## src/rtl/bus_uart_pkg.sv

```systemverilog
`default_nettype none
// ============================================================================
//  Module      : bus_uart_pkg
//  Description : Shared definitions for the memory-mapped UART transmitter:
//                register word offsets, frame FSM state encoding, STATUS
//                bit positions and a STATUS count-field helper.
//  Revision    : 1.0  initial release
// ============================================================================
package bus_uart_pkg;

    // Word offsets inside the 16-byte register window (address[3:2]).
    localparam logic [1:0] UART_TXDATA  = 2'd0;
    localparam logic [1:0] UART_STATUS  = 2'd1;
    localparam logic [1:0] UART_DIVISOR = 2'd2;
    localparam logic [1:0] UART_RSVD    = 2'd3;

    // Frame state machine encoding.
    typedef enum logic [1:0] {
        UART_IDLE  = 2'd0,
        UART_START = 2'd1,
        UART_DATA  = 2'd2,
        UART_STOP  = 2'd3
    } uart_tx_state_t;

    // STATUS register layout.
    localparam int STATUS_FULL_BIT  = 0;
    localparam int STATUS_EMPTY_BIT = 1;
    localparam int STATUS_BUSY_BIT  = 2;
    localparam int STATUS_COUNT_LSB = 4;
    localparam int STATUS_COUNT_W   = 4;

    // The count field is only four bits wide; larger FIFOs saturate at 15.
    function automatic logic [STATUS_COUNT_W-1:0] status_count(input logic [31:0] cnt);
        if (cnt > 32'd15) begin
            return 4'hF;
        end
        return cnt[STATUS_COUNT_W-1:0];
    endfunction

endpackage : bus_uart_pkg
`default_nettype wire

```

## src/rtl/uart_tx_fifo.sv

```systemverilog
`default_nettype none
// ============================================================================
//  Module      : uart_tx_fifo
//  Description : Synchronous first-word-fall-through FIFO holding bytes
//                waiting for transmission.
//  Ports       : clock/reset      clock, asynchronous active-high reset
//                push/data_in     write strobe and data (ignored when full)
//                pop/data_out     read strobe and head entry (always visible)
//                full/empty/count occupancy flags and entry count
//  Revision    : 1.0  initial release
// ============================================================================
module uart_tx_fifo #(
    parameter int DEPTH = 8,
    parameter int WIDTH = 8
) (
    input  logic                     clock,
    input  logic                     reset,
    input  logic                     push,
    input  logic [WIDTH-1:0]         data_in,
    input  logic                     pop,
    output logic [WIDTH-1:0]         data_out,
    output logic                     full,
    output logic                     empty,
    output logic [$clog2(DEPTH):0]   count
);

    localparam int AW = $clog2(DEPTH);
    localparam logic [AW:0] FULL_CNT = (AW+1)'(DEPTH);

    logic [WIDTH-1:0] mem_q [DEPTH];
    logic [AW-1:0]    wr_ptr_q, wr_ptr_d;
    logic [AW-1:0]    rd_ptr_q, rd_ptr_d;
    logic [AW:0]      count_q,  count_d;
    logic             do_push;
    logic             do_pop;

    // Flags come from the pre-edge count, so a push into a full FIFO is
    // dropped even if a pop happens on the same edge.
    assign full     = (count_q == FULL_CNT);
    assign empty    = (count_q == '0);
    assign count    = count_q;
    assign data_out = mem_q[rd_ptr_q];

    assign do_push = push && !full;
    assign do_pop  = pop  && !empty;

    always_comb begin
        wr_ptr_d = wr_ptr_q;
        rd_ptr_d = rd_ptr_q;
        count_d  = count_q;
        // Pointers are AW bits wide and wrap modulo DEPTH by overflow.
        if (do_push) begin
            wr_ptr_d = wr_ptr_q + AW'(1);
        end
        if (do_pop) begin
            rd_ptr_d = rd_ptr_q + AW'(1);
        end
        case ({do_push, do_pop})
            2'b10:   count_d = count_q + (AW+1)'(1);
            2'b01:   count_d = count_q - (AW+1)'(1);
            default: count_d = count_q;
        endcase
    end

    always_ff @(posedge clock or posedge reset) begin
        if (reset) begin
            wr_ptr_q <= '0;
            rd_ptr_q <= '0;
            count_q  <= '0;
        end else begin
            wr_ptr_q <= wr_ptr_d;
            rd_ptr_q <= rd_ptr_d;
            count_q  <= count_d;
        end
    end

    always_ff @(posedge clock or posedge reset) begin
        if (reset) begin
            for (int i = 0; i < DEPTH; i++) begin
                mem_q[i] <= '0;
            end
        end else if (do_push) begin
            mem_q[wr_ptr_q] <= data_in;
        end
    end

endmodule : uart_tx_fifo
`default_nettype wire

```

## src/rtl/bus_uart_tx.sv

```systemverilog
`default_nettype none
// ============================================================================
//  Module      : bus_uart_tx
//  Description : Bus-responder UART transmitter. Bytes written to TXDATA are
//                queued in a FIFO and sent as 8N1 frames on uart_tx at a
//                bit time of DIVISOR+1 clock cycles.
//  Ports       : clock/reset    clock, asynchronous active-high reset
//                address        byte address from the core
//                write_data     store data
//                byte_enable    byte lanes of the access
//                read_enable    load strobe
//                write_enable   store strobe
//                read_data      combinational load data
//                uart_tx        serial line, idle high
//  Registers   : 0x0 TXDATA (WO), 0x4 STATUS (RO), 0x8 DIVISOR (RW),
//                0xC reserved
//  Revision    : 1.0  initial release
// ============================================================================
module bus_uart_tx
    import bus_uart_pkg::*;
#(
    parameter logic [31:0] BASE_ADDR   = 32'h8000_0000,
    parameter int          DEPTH       = 8,
    parameter logic [15:0] DEFAULT_DIV = 16'd433
) (
    input  logic        clock,
    input  logic        reset,
    input  logic [31:0] address,
    input  logic [31:0] write_data,
    input  logic [3:0]  byte_enable,
    input  logic        read_enable,
    input  logic        write_enable,
    output logic [31:0] read_data,
    output logic        uart_tx
);

    localparam int CW = $clog2(DEPTH) + 1;

    // ------------------------------------------------------------------
    // Address decode
    // ------------------------------------------------------------------
    logic       hit;
    logic [1:0] offset;
    logic       wr_hit;
    logic       txdata_push;
    logic       div_write;
    logic       unused_bits;

    assign hit         = (address[31:4] == BASE_ADDR[31:4]);
    assign offset      = address[3:2];
    assign wr_hit      = write_enable && hit;
    assign txdata_push = wr_hit && (offset == UART_TXDATA) && byte_enable[0];
    assign div_write   = wr_hit && (offset == UART_DIVISOR);

    // Bits of the bus that no register ever looks at.
    assign unused_bits = ^{address[1:0], write_data[31:16], byte_enable[3:2]};

    // ------------------------------------------------------------------
    // Transmit FIFO
    // ------------------------------------------------------------------
    logic          fifo_pop;
    logic [7:0]    fifo_dout;
    logic          fifo_full;
    logic          fifo_empty;
    logic [CW-1:0] fifo_count;

    uart_tx_fifo #(
        .DEPTH (DEPTH),
        .WIDTH (8)
    ) u_fifo (
        .clock    (clock),
        .reset    (reset),
        .push     (txdata_push),
        .data_in  (write_data[7:0]),
        .pop      (fifo_pop),
        .data_out (fifo_dout),
        .full     (fifo_full),
        .empty    (fifo_empty),
        .count    (fifo_count)
    );

    // ------------------------------------------------------------------
    // DIVISOR register, byte lanes 0 and 1 independently writable
    // ------------------------------------------------------------------
    logic [15:0] div_q, div_d;

    always_comb begin
        div_d = div_q;
        if (div_write) begin
            if (byte_enable[0]) begin
                div_d[7:0] = write_data[7:0];
            end
            if (byte_enable[1]) begin
                div_d[15:8] = write_data[15:8];
            end
        end
    end

    always_ff @(posedge clock or posedge reset) begin
        if (reset) begin
            div_q <= DEFAULT_DIV;
        end else begin
            div_q <= div_d;
        end
    end

    // ------------------------------------------------------------------
    // Frame FSM
    // ------------------------------------------------------------------
    uart_tx_state_t state_q,   state_d;
    logic [15:0]    bit_cnt_q, bit_cnt_d;
    logic [2:0]     bit_idx_q, bit_idx_d;
    logic [7:0]     shift_q,   shift_d;
    logic           tx_q,      tx_d;
    logic           bit_done;

    // The bit counter is loaded with DIVISOR at every bit boundary and counts
    // down to zero, giving DIVISOR+1 cycles per bit. A DIVISOR change only
    // takes effect at the next reload.
    assign bit_done = (bit_cnt_q == 16'd0);

    always_comb begin
        state_d   = state_q;
        bit_cnt_d = bit_cnt_q;
        bit_idx_d = bit_idx_q;
        shift_d   = shift_q;
        tx_d      = tx_q;
        fifo_pop  = 1'b0;

        case (state_q)
            UART_IDLE: begin
                tx_d = 1'b1;
                if (!fifo_empty) begin
                    fifo_pop  = 1'b1;
                    shift_d   = fifo_dout;
                    bit_cnt_d = div_q;
                    tx_d      = 1'b0;
                    state_d   = UART_START;
                end
            end

            UART_START: begin
                if (bit_done) begin
                    bit_cnt_d = div_q;
                    bit_idx_d = 3'd0;
                    tx_d      = shift_q[0];
                    state_d   = UART_DATA;
                end else begin
                    bit_cnt_d = bit_cnt_q - 16'd1;
                end
            end

            UART_DATA: begin
                if (bit_done) begin
                    bit_cnt_d = div_q;
                    shift_d   = {1'b0, shift_q[7:1]};
                    bit_idx_d = bit_idx_q + 3'd1;
                    if (bit_idx_q == 3'd7) begin
                        tx_d    = 1'b1;
                        state_d = UART_STOP;
                    end else begin
                        // The line is registered, so present the bit that the
                        // shift will bring into position 0.
                        tx_d = shift_q[1];
                    end
                end else begin
                    bit_cnt_d = bit_cnt_q - 16'd1;
                end
            end

            UART_STOP: begin
                if (bit_done) begin
                    if (!fifo_empty) begin
                        // Chain straight into the next start bit.
                        fifo_pop  = 1'b1;
                        shift_d   = fifo_dout;
                        bit_cnt_d = div_q;
                        tx_d      = 1'b0;
                        state_d   = UART_START;
                    end else begin
                        tx_d    = 1'b1;
                        state_d = UART_IDLE;
                    end
                end else begin
                    bit_cnt_d = bit_cnt_q - 16'd1;
                end
            end

            default: begin
                tx_d    = 1'b1;
                state_d = UART_IDLE;
            end
        endcase
    end

    always_ff @(posedge clock or posedge reset) begin
        if (reset) begin
            state_q   <= UART_IDLE;
            bit_cnt_q <= '0;
            bit_idx_q <= '0;
            shift_q   <= '0;
            tx_q      <= 1'b1;
        end else begin
            state_q   <= state_d;
            bit_cnt_q <= bit_cnt_d;
            bit_idx_q <= bit_idx_d;
            shift_q   <= shift_d;
            tx_q      <= tx_d;
        end
    end

    assign uart_tx = tx_q;

    // ------------------------------------------------------------------
    // Read mux (combinational, no side effects)
    // ------------------------------------------------------------------
    logic [31:0] status_word;

    always_comb begin
        status_word                   = '0;
        status_word[STATUS_FULL_BIT]  = fifo_full;
        status_word[STATUS_EMPTY_BIT] = fifo_empty;
        status_word[STATUS_BUSY_BIT]  = (state_q != UART_IDLE);
        status_word[STATUS_COUNT_LSB +: STATUS_COUNT_W] = status_count(32'(fifo_count));
    end

    always_comb begin
        read_data = '0;
        if (read_enable && hit) begin
            case (offset)
                UART_STATUS:  read_data = status_word;
                UART_DIVISOR: read_data = {16'h0000, div_q};
                default:      read_data = '0;
            endcase
        end
    end

endmodule : bus_uart_tx
`default_nettype wire

```

## config.mk

```make
export PLATFORM = ihp-sg13g2
export DESIGN_NAME = bus_uart_tx
export DESIGN_NICKNAME = d
export VERILOG_FILES = /design/src/rtl/bus_uart_pkg.sv /design/src/rtl/uart_tx_fifo.sv /design/src/rtl/bus_uart_tx.sv
export SDC_FILE = /design/constraint.sdc
export NUM_CORES = 1
export LEC_CHECK = 0
export ABC_AREA = 1
export BUFFER_PORTS_ARGS = -buffer_cell sg13g2_buf_4
export CORE_MARGIN = 30
export CORE_UTILIZATION = 25
export DETAILED_ROUTE_END_ITERATION = 8
export GPL_ROUTABILITY_DRIVEN = 0
export GPL_TIMING_DRIVEN = 0
export SYNTH_ARGS = -nofsm -noshare
export SYNTH_HDL_FRONTEND = slang
export SYNTH_SLANG_ARGS = --single-unit
```

## constraint.sdc

```tcl
create_clock -name clock -period 3.2 [get_ports clock]
set_input_delay 0.16 -clock clock [delete_from_list [all_inputs] [get_ports clock]]
set_output_delay 0.16 -clock clock [all_outputs]
set_load 0.005 [all_outputs]
```

==> results_dict.tcl, run 1 <==
set metrics [dict create \
    worst_r2r_path_depth 15 \
    min_from "write_data[6]" \
    clock_latency_ns 0.36 \
    rsz0062_at_grt "false" \
    post-place-cells 897 \
    max-clock-path-buffers 3 \
    grt_pass1_vias 6108 \
    tritoncts.num_buffers 49 \
    yosys.area.top_type "sg13g2_dfrbpq_1" \
    fin_crit_sh 0.8574 \
    initialDrtViolationCount 327 \
    utilization 0.3246 \
    hold_slack_ns 0.02841 \
    timing.final.hold_violations 0 \
    r2r_setup_slack_ns 0.46 \
    synth_compound_gate_area_share 0.1539 \
    dp_hpwl_um 20950 \
    cts_hold_buf 12 \
    synth_mux_area_frac 0.01115 \
    cap_viol_max_count 0 \
    vias 5932 \
    cts_max_level 5 \
    post_cts_resize_count 0 \
    worst-endpoint-arrival_ns 2.99 \
    start_util 0.2526 \
    sequential_area_share_after_synthesis 0.5159 \
    fin_crit_ns 2.744 \
    leakagePower_nw 1993 \
    route.detailed.drc 0 \
    portBuffers 68 \
    io_pins 105 \
    synthDominantCellAreaShare 0.5159 \
    timing_worst_slew_pin_value_ns 0.5249 \
    synth_simple_gate_area_frac 0.2315 \
    core_area_um2 45110 \
    routed_via_density 6.141 \
    cts.repair_timing.setup_buffer_count 0 \
    fin_worst_skew_ns 0.008610 \
    grtUsageTotal 0.04975 \
    rr_endpoint "bit_cnt_q[0]" \
    postSynthAreaPerCell_um2 15.03 \
    r2r-start "bit_cnt_q[0]" \
    timing.critical_path.required_ns 3.44 \
    die_x_um 273.5 \
    layout.cells.non_filler 966 \
    powerDensity_nw_per_um2 286.6 \
    drt-total-wl_um 27640 \
    synth.cell_area_um2 11400 \
    row_count 56 \
    result_of_the_run "finished with violations" \
    synthFlopType "sg13g2_dfrbpq_1" \
    grt_max_degree 17 \
    leading_cell_type_by_number_of_instances_after_synthesis "sg13g2_nand2_1" \
    main_combinational_cell_family_by_area_after_synthesis "simple AND/OR/NAND/NOR gates" \
    hold_end "div_q[6]" \
    yosys.area_share.xor_xnor 0.01656 \
    drt_pass1_iterations 5 \
    cts_tree "done" \
    insertedDiodeCount 0 \
    wire_length_of_the_first_global_routing_pass_um 42510 \
    timing.final.setup_violations 0 \
    setup.worst_path.start "bit_cnt_q[0]" \
    critical_path_peak_fanout 8 \
    path_class "flop to flop" \
    yosys_warnings 1 \
    gr-total-overflow 0 \
    die-area_um2 74810 \
    tritoncts_num_sinks 120 \
    area.growth.synth_to_final_pct 28.48 \
    wire_per_inst_um 28.61 \
    drv_fanout 1 \
    vdd_ir_drop_max_mv 2.666 \
    max_slew_margin 0.7907 \
    synth_cell_types 32 \
    drive_gt1_frac 0.1470 \
    cts.root.buffer_cell "sg13g2_buf_8" \
    ys_ff_latch 120 \
    critPathLaunchType "flop" \
    netlist_instances 758 \
    die_y_um 273.5 \
    critPathCaptureType "flop" \
    holdPathStages 3 \
    post_synth_main_area_contributors "sg13g2_dfrbpq_1 (52%), sg13g2_nand2_1 (9.9%), sg13g2_o21ai_1 (9.7%)" \
    clock_slew_at_reported_path_ffs_ns 0.02 \
    final_net_count 1032 \
    min_path_type "input pin to flop" \
    violations_in_the_final_reports "fanout limit" \
    fmaxAchievable_ghz 0.3645 \
    grt_antenna_before_repair 0 \
    finalMaxSlewViolations 0 \
    tapcells 0 \
    ant_nets 0 \
    yosys-top-cells-count "sg13g2_nand2_1 (156), sg13g2_o21ai_1 (122), sg13g2_dfrbpq_1 (120)" \
]
-- through the flow --
step / setup WS [ns] / instance area, um2 / power, mW / setup TNS [ns]
finish: 0.4564 / 14640 / 4.196 / 0
global route: 0.2559 / 14640 / 4.293 / 0
CTS: 0.4753 / 14640 / 4.202 / 0
detailed placement: 0.4794 / 12900 / 2.118 / 0
global placement: -0.1493 / 12490 / 2.122 / -12.53
floorplan: 0.7767 / 11510 / 2.070 / 0
-- layout by cell type (no fill, tap or decap), types with 16 or more instances in the layout --
master / Yosys / layout
sg13g2_tielo: 1 / 16
sg13g2_dfrbpq_1: 120 / 120
sg13g2_a22oi_1: 20 / 20
sg13g2_buf_8: 0 / 33
sg13g2_buf_16: 0 / 16
sg13g2_o21ai_1: 122 / 122
sg13g2_buf_1: 44 / 100
sg13g2_nand2b_1: 42 / 42
sg13g2_a21oi_1: 18 / 18
sg13g2_nor2_1: 28 / 28
sg13g2_buf_4: 5 / 73
sg13g2_nand3_1: 49 / 49
sg13g2_inv_1: 66 / 74
sg13g2_nand2_1: 156 / 156
-- area by class of cell --
| cell class | count | area, um2 |
|---|---|---|
| Fill cell | 2959 | 30470 |
| Sequential cell | 120 | 5879 |
| Multi-Input combinational cell | 516 | 4708 |
| Timing Repair Buffer | 136 | 1589 |
| Clock buffer | 49 | 1504 |
| Buffer | 53 | 428.2 |
| Inverter | 68 | 373.8 |
| Tie cell | 16 | 116.1 |
| Clock inverter | 8 | 43.55 |
-- metal layers --
metal / wire length, um / global-route usage / vias up
Metal1: - / - / 3013
Metal2: 14350 / 0.1248 / 2712
Metal3: 11980 / 0.07810 / 200
Metal4: 1281 / 0.001051 / 7
Metal5: 28 / 0 / -
-- report_power, final --
part / total, mW / switching, mW / internal [mW]
logic: 0.0960 / 0.0496 / 0.0463
registers: 2.02 / 0.0000000366 / 2.02
clock network: 2.08 / 0.595 / 1.49
total: 4.20 / 0.644 / 3.55
-- worst max path at each step --
| stage | end | slack, ns | cells past startpoint |
|---|---|---|---|
| after floorplan | bit_cnt_q[0] | 0.78 | 1 |
| after global placement | div_q[15] | -0.15 | 2 |
| after detailed placement | bit_cnt_q[0] | 0.48 | 15 |
| after CTS | bit_cnt_q[0] | 0.48 | 15 |
| after global routing | bit_cnt_q[0] | 0.26 | 15 |
| final | bit_cnt_q[0] | 0.46 | 15 |
-- state kept, by name, summed over array words and instances (netlist names), 3 cells and up --
signal           flops
u_fifo.count         4
div_q               16
shift_q              8
u_fifo.mem_q        64
bit_idx_q            3
u_fifo.wr_ptr_q      3
bit_cnt_q           16
u_fifo.rd_ptr_q      3
-- worst max-delay path, stage by stage (launching register included) --
cell and delay (ns):
sg13g2_dfrbpq_1 0.21, sg13g2_nor2_2 0.08, sg13g2_nand3_1 0.19, sg13g2_nor3_2 0.15
sg13g2_nand3_1 0.21, sg13g2_nor3_2 0.16, sg13g2_nand3_1 0.23, sg13g2_nor3_2 0.16
sg13g2_nand3_1 0.23, sg13g2_inv_1 0.10, sg13g2_buf_2 0.11, sg13g2_buf_1 0.20
sg13g2_buf_4 0.16, sg13g2_buf_1 0.19, sg13g2_a21oi_1 0.11, sg13g2_a21o_1 0.13
-- kinds of logic after synthesis --
kind of cell / Yosys count
AO/OA/AOI/OAI: 179
XOR/XNOR: 13
buffers and inverters: 121
flip-flops: 120
multiplexers: 7
other: 1
AND/OR/NAND/NOR: 317
Power figures use the tool's default switching activity.
==> run 2, diff against run 1 <==
Settings changed: RECOVER_POWER set to 100.
==> run 2 against run 1 <==
Net effect: the run still ends with fanout limit unresolved; global-route usage stayed put; cell area is 0.27% lower; count of clock-buffer cells in the layout stayed put; critical path type unchanged; largest cell class unchanged; highest routed layer unchanged.
==> results_dict.tcl, run 2 (same netlist as run 1, synthesis figures left out) <==
set metrics [dict create \
    leakagePower_nw 1990 \
    cts_hold_buf 12 \
    hold_end "div_q[6]" \
    max-clock-path-buffers 3 \
    r2r_setup_slack_ns 0.36 \
    final_net_count 1032 \
    fin_crit_sh 0.8873 \
    timing_worst_slew_pin_value_ns 0.5286 \
    critPathCaptureType "flop" \
    fin_crit_ns 2.839 \
    r2r-start "bit_cnt_q[0]" \
    route.detailed.drc 0 \
    powerDensity_nw_per_um2 287.4 \
    most_frequent_cells_in_the_layout "sg13g2_nand2_1 (158), sg13g2_o21ai_1 (122), sg13g2_dfrbpq_1 (120)" \
    worst_r2r_path_depth 15 \
    initialDrtViolationCount 318 \
    cap_viol_max_count 0 \
    path_class "flop to flop" \
    gr-total-overflow 0 \
    tritoncts.num_buffers 49 \
    clock_slew_at_reported_path_ffs_ns 0.02 \
    finalMaxSlewViolations 0 \
    post_cts_resize_count 0 \
    wire_length_of_the_first_global_routing_pass_um 42510 \
    die-area_um2 74810 \
    max_slew_margin 0.7892 \
    clock_latency_ns 0.37 \
    tapcells 0 \
    portBuffers 68 \
    critPathLaunchType "flop" \
    holdPathStages 3 \
    io_pins 105 \
    largest_register_ff_count 64 \
    post-place-cells 897 \
    start_util 0.2526 \
    vias 5935 \
    tritoncts_num_sinks 120 \
    die_y_um 273.5 \
    rsz0062_at_grt "false" \
    drt_pass1_iterations 5 \
    violations_in_the_final_reports "fanout limit" \
    critical_path_peak_fanout 8 \
    row_count 56 \
    max_flop_register "u_fifo.mem_q" \
    min_from "write_data[6]" \
    top_regs "u_fifo.mem_q (64), bit_cnt_q (16), div_q (16)" \
    setup.worst_path.start "bit_cnt_q[0]" \
    final_common_cell "sg13g2_nand2_1" \
    min_path_type "input pin to flop" \
    grtUsageTotal 0.04975 \
    wire_per_inst_um 28.67 \
    timing.final.setup_violations 0 \
    insertedDiodeCount 0 \
    cts_tree "done" \
    cts_max_level 5 \
    result_of_the_run "finished with violations" \
    vdd_ir_drop_max_mv 2.661 \
    grt_max_degree 17 \
    area.growth.synth_to_final_pct 28.13 \
    drive_gt1_frac 0.1170 \
    layout.cells.non_filler 966 \
    worst-endpoint-arrival_ns 3.08 \
    rr_endpoint "bit_cnt_q[0]" \
    grt_antenna_before_repair 0 \
    cts.repair_timing.setup_buffer_count 0 \
    routed_via_density 6.144 \
    drt-total-wl_um 27690 \
    ant_nets 0 \
    timing.critical_path.required_ns 3.44 \
    die_x_um 273.5 \
    timing.final.hold_violations 0 \
    cts.root.buffer_cell "sg13g2_buf_8" \
    core_area_um2 45110 \
    dp_hpwl_um 20950 \
    grt_pass1_vias 6108 \
    utilization 0.3237 \
    fin_worst_skew_ns 0.009344 \
    fmaxAchievable_ghz 0.3522 \
    drv_fanout 1 \
]
==> run 2: critical path: stages, from the launching register on <==
cell and delay [ns]:
sg13g2_dfrbpq_1 0.21, sg13g2_nor2_1 0.10, sg13g2_nand3_1 0.21, sg13g2_nor3_2 0.14, sg13g2_nand3_1 0.19, sg13g2_nor3_1 0.23, sg13g2_nand3_1 0.26, sg13g2_nor3_2 0.17
sg13g2_nand3_1 0.20, sg13g2_inv_1 0.09, sg13g2_buf_1 0.12, sg13g2_buf_1 0.22, sg13g2_buf_4 0.16, sg13g2_buf_1 0.19, sg13g2_a21oi_1 0.10, sg13g2_a21o_1 0.13
==> run 2: final cells by class <==
cell class / count / area [um2]
tie: 16 / 116.1
clock buffer: 49 / 1504
timing repair buffer: 136 / 1582
clock inverter: 8 / 43.55
fill: 2966 / 30510
multi-input combinational: 516 / 4685
sequential: 120 / 5879
buffer: 53 / 420.9
inverter: 68 / 372.0
==> run 2: report_power, final <==
part	switching, mW	total (mW)	internal [mW]
Combinational	0.0493	0.0955	0.0461
Clock	0.595	2.08	1.49
Sequential	0.0000000365	2.02	2.02
==> run 2: per-layer routing <==
metal,GRT usage,wire length (um)
Metal2,0.1248,14510
Metal4,0.001051,1167
Metal3,0.07810,12010
Metal5,0,3
==> run 2: worst max-delay path by stage <==
stage / end / slack, ns
3_5_place_dp: bit_cnt_q[0] / 0.48
4_1_cts: bit_cnt_q[0] / 0.48
6_report: bit_cnt_q[0] / 0.36
5_1_grt: bit_cnt_q[0] / 0.13
2_1_floorplan: bit_cnt_q[0] / 0.78
3_3_place_gp: div_q[15] / -0.15
==> run 2: per-stage QoR <==
step                      TNS, ns  total power [mW]  area [um2]  worst slack [ns]  hold slack, ns
after floorplan                 0             2.070       11510            0.7767          0.2416
after global placement     -12.53             2.122       12490           -0.1493          0.2731
after detailed placement        0             2.118       12900            0.4794          0.2744
after CTS                       0             4.202       14640            0.4753        0.004823
after global routing            0             4.292       14600            0.1286        0.009700
final                           0             4.196       14600            0.3607         0.02317
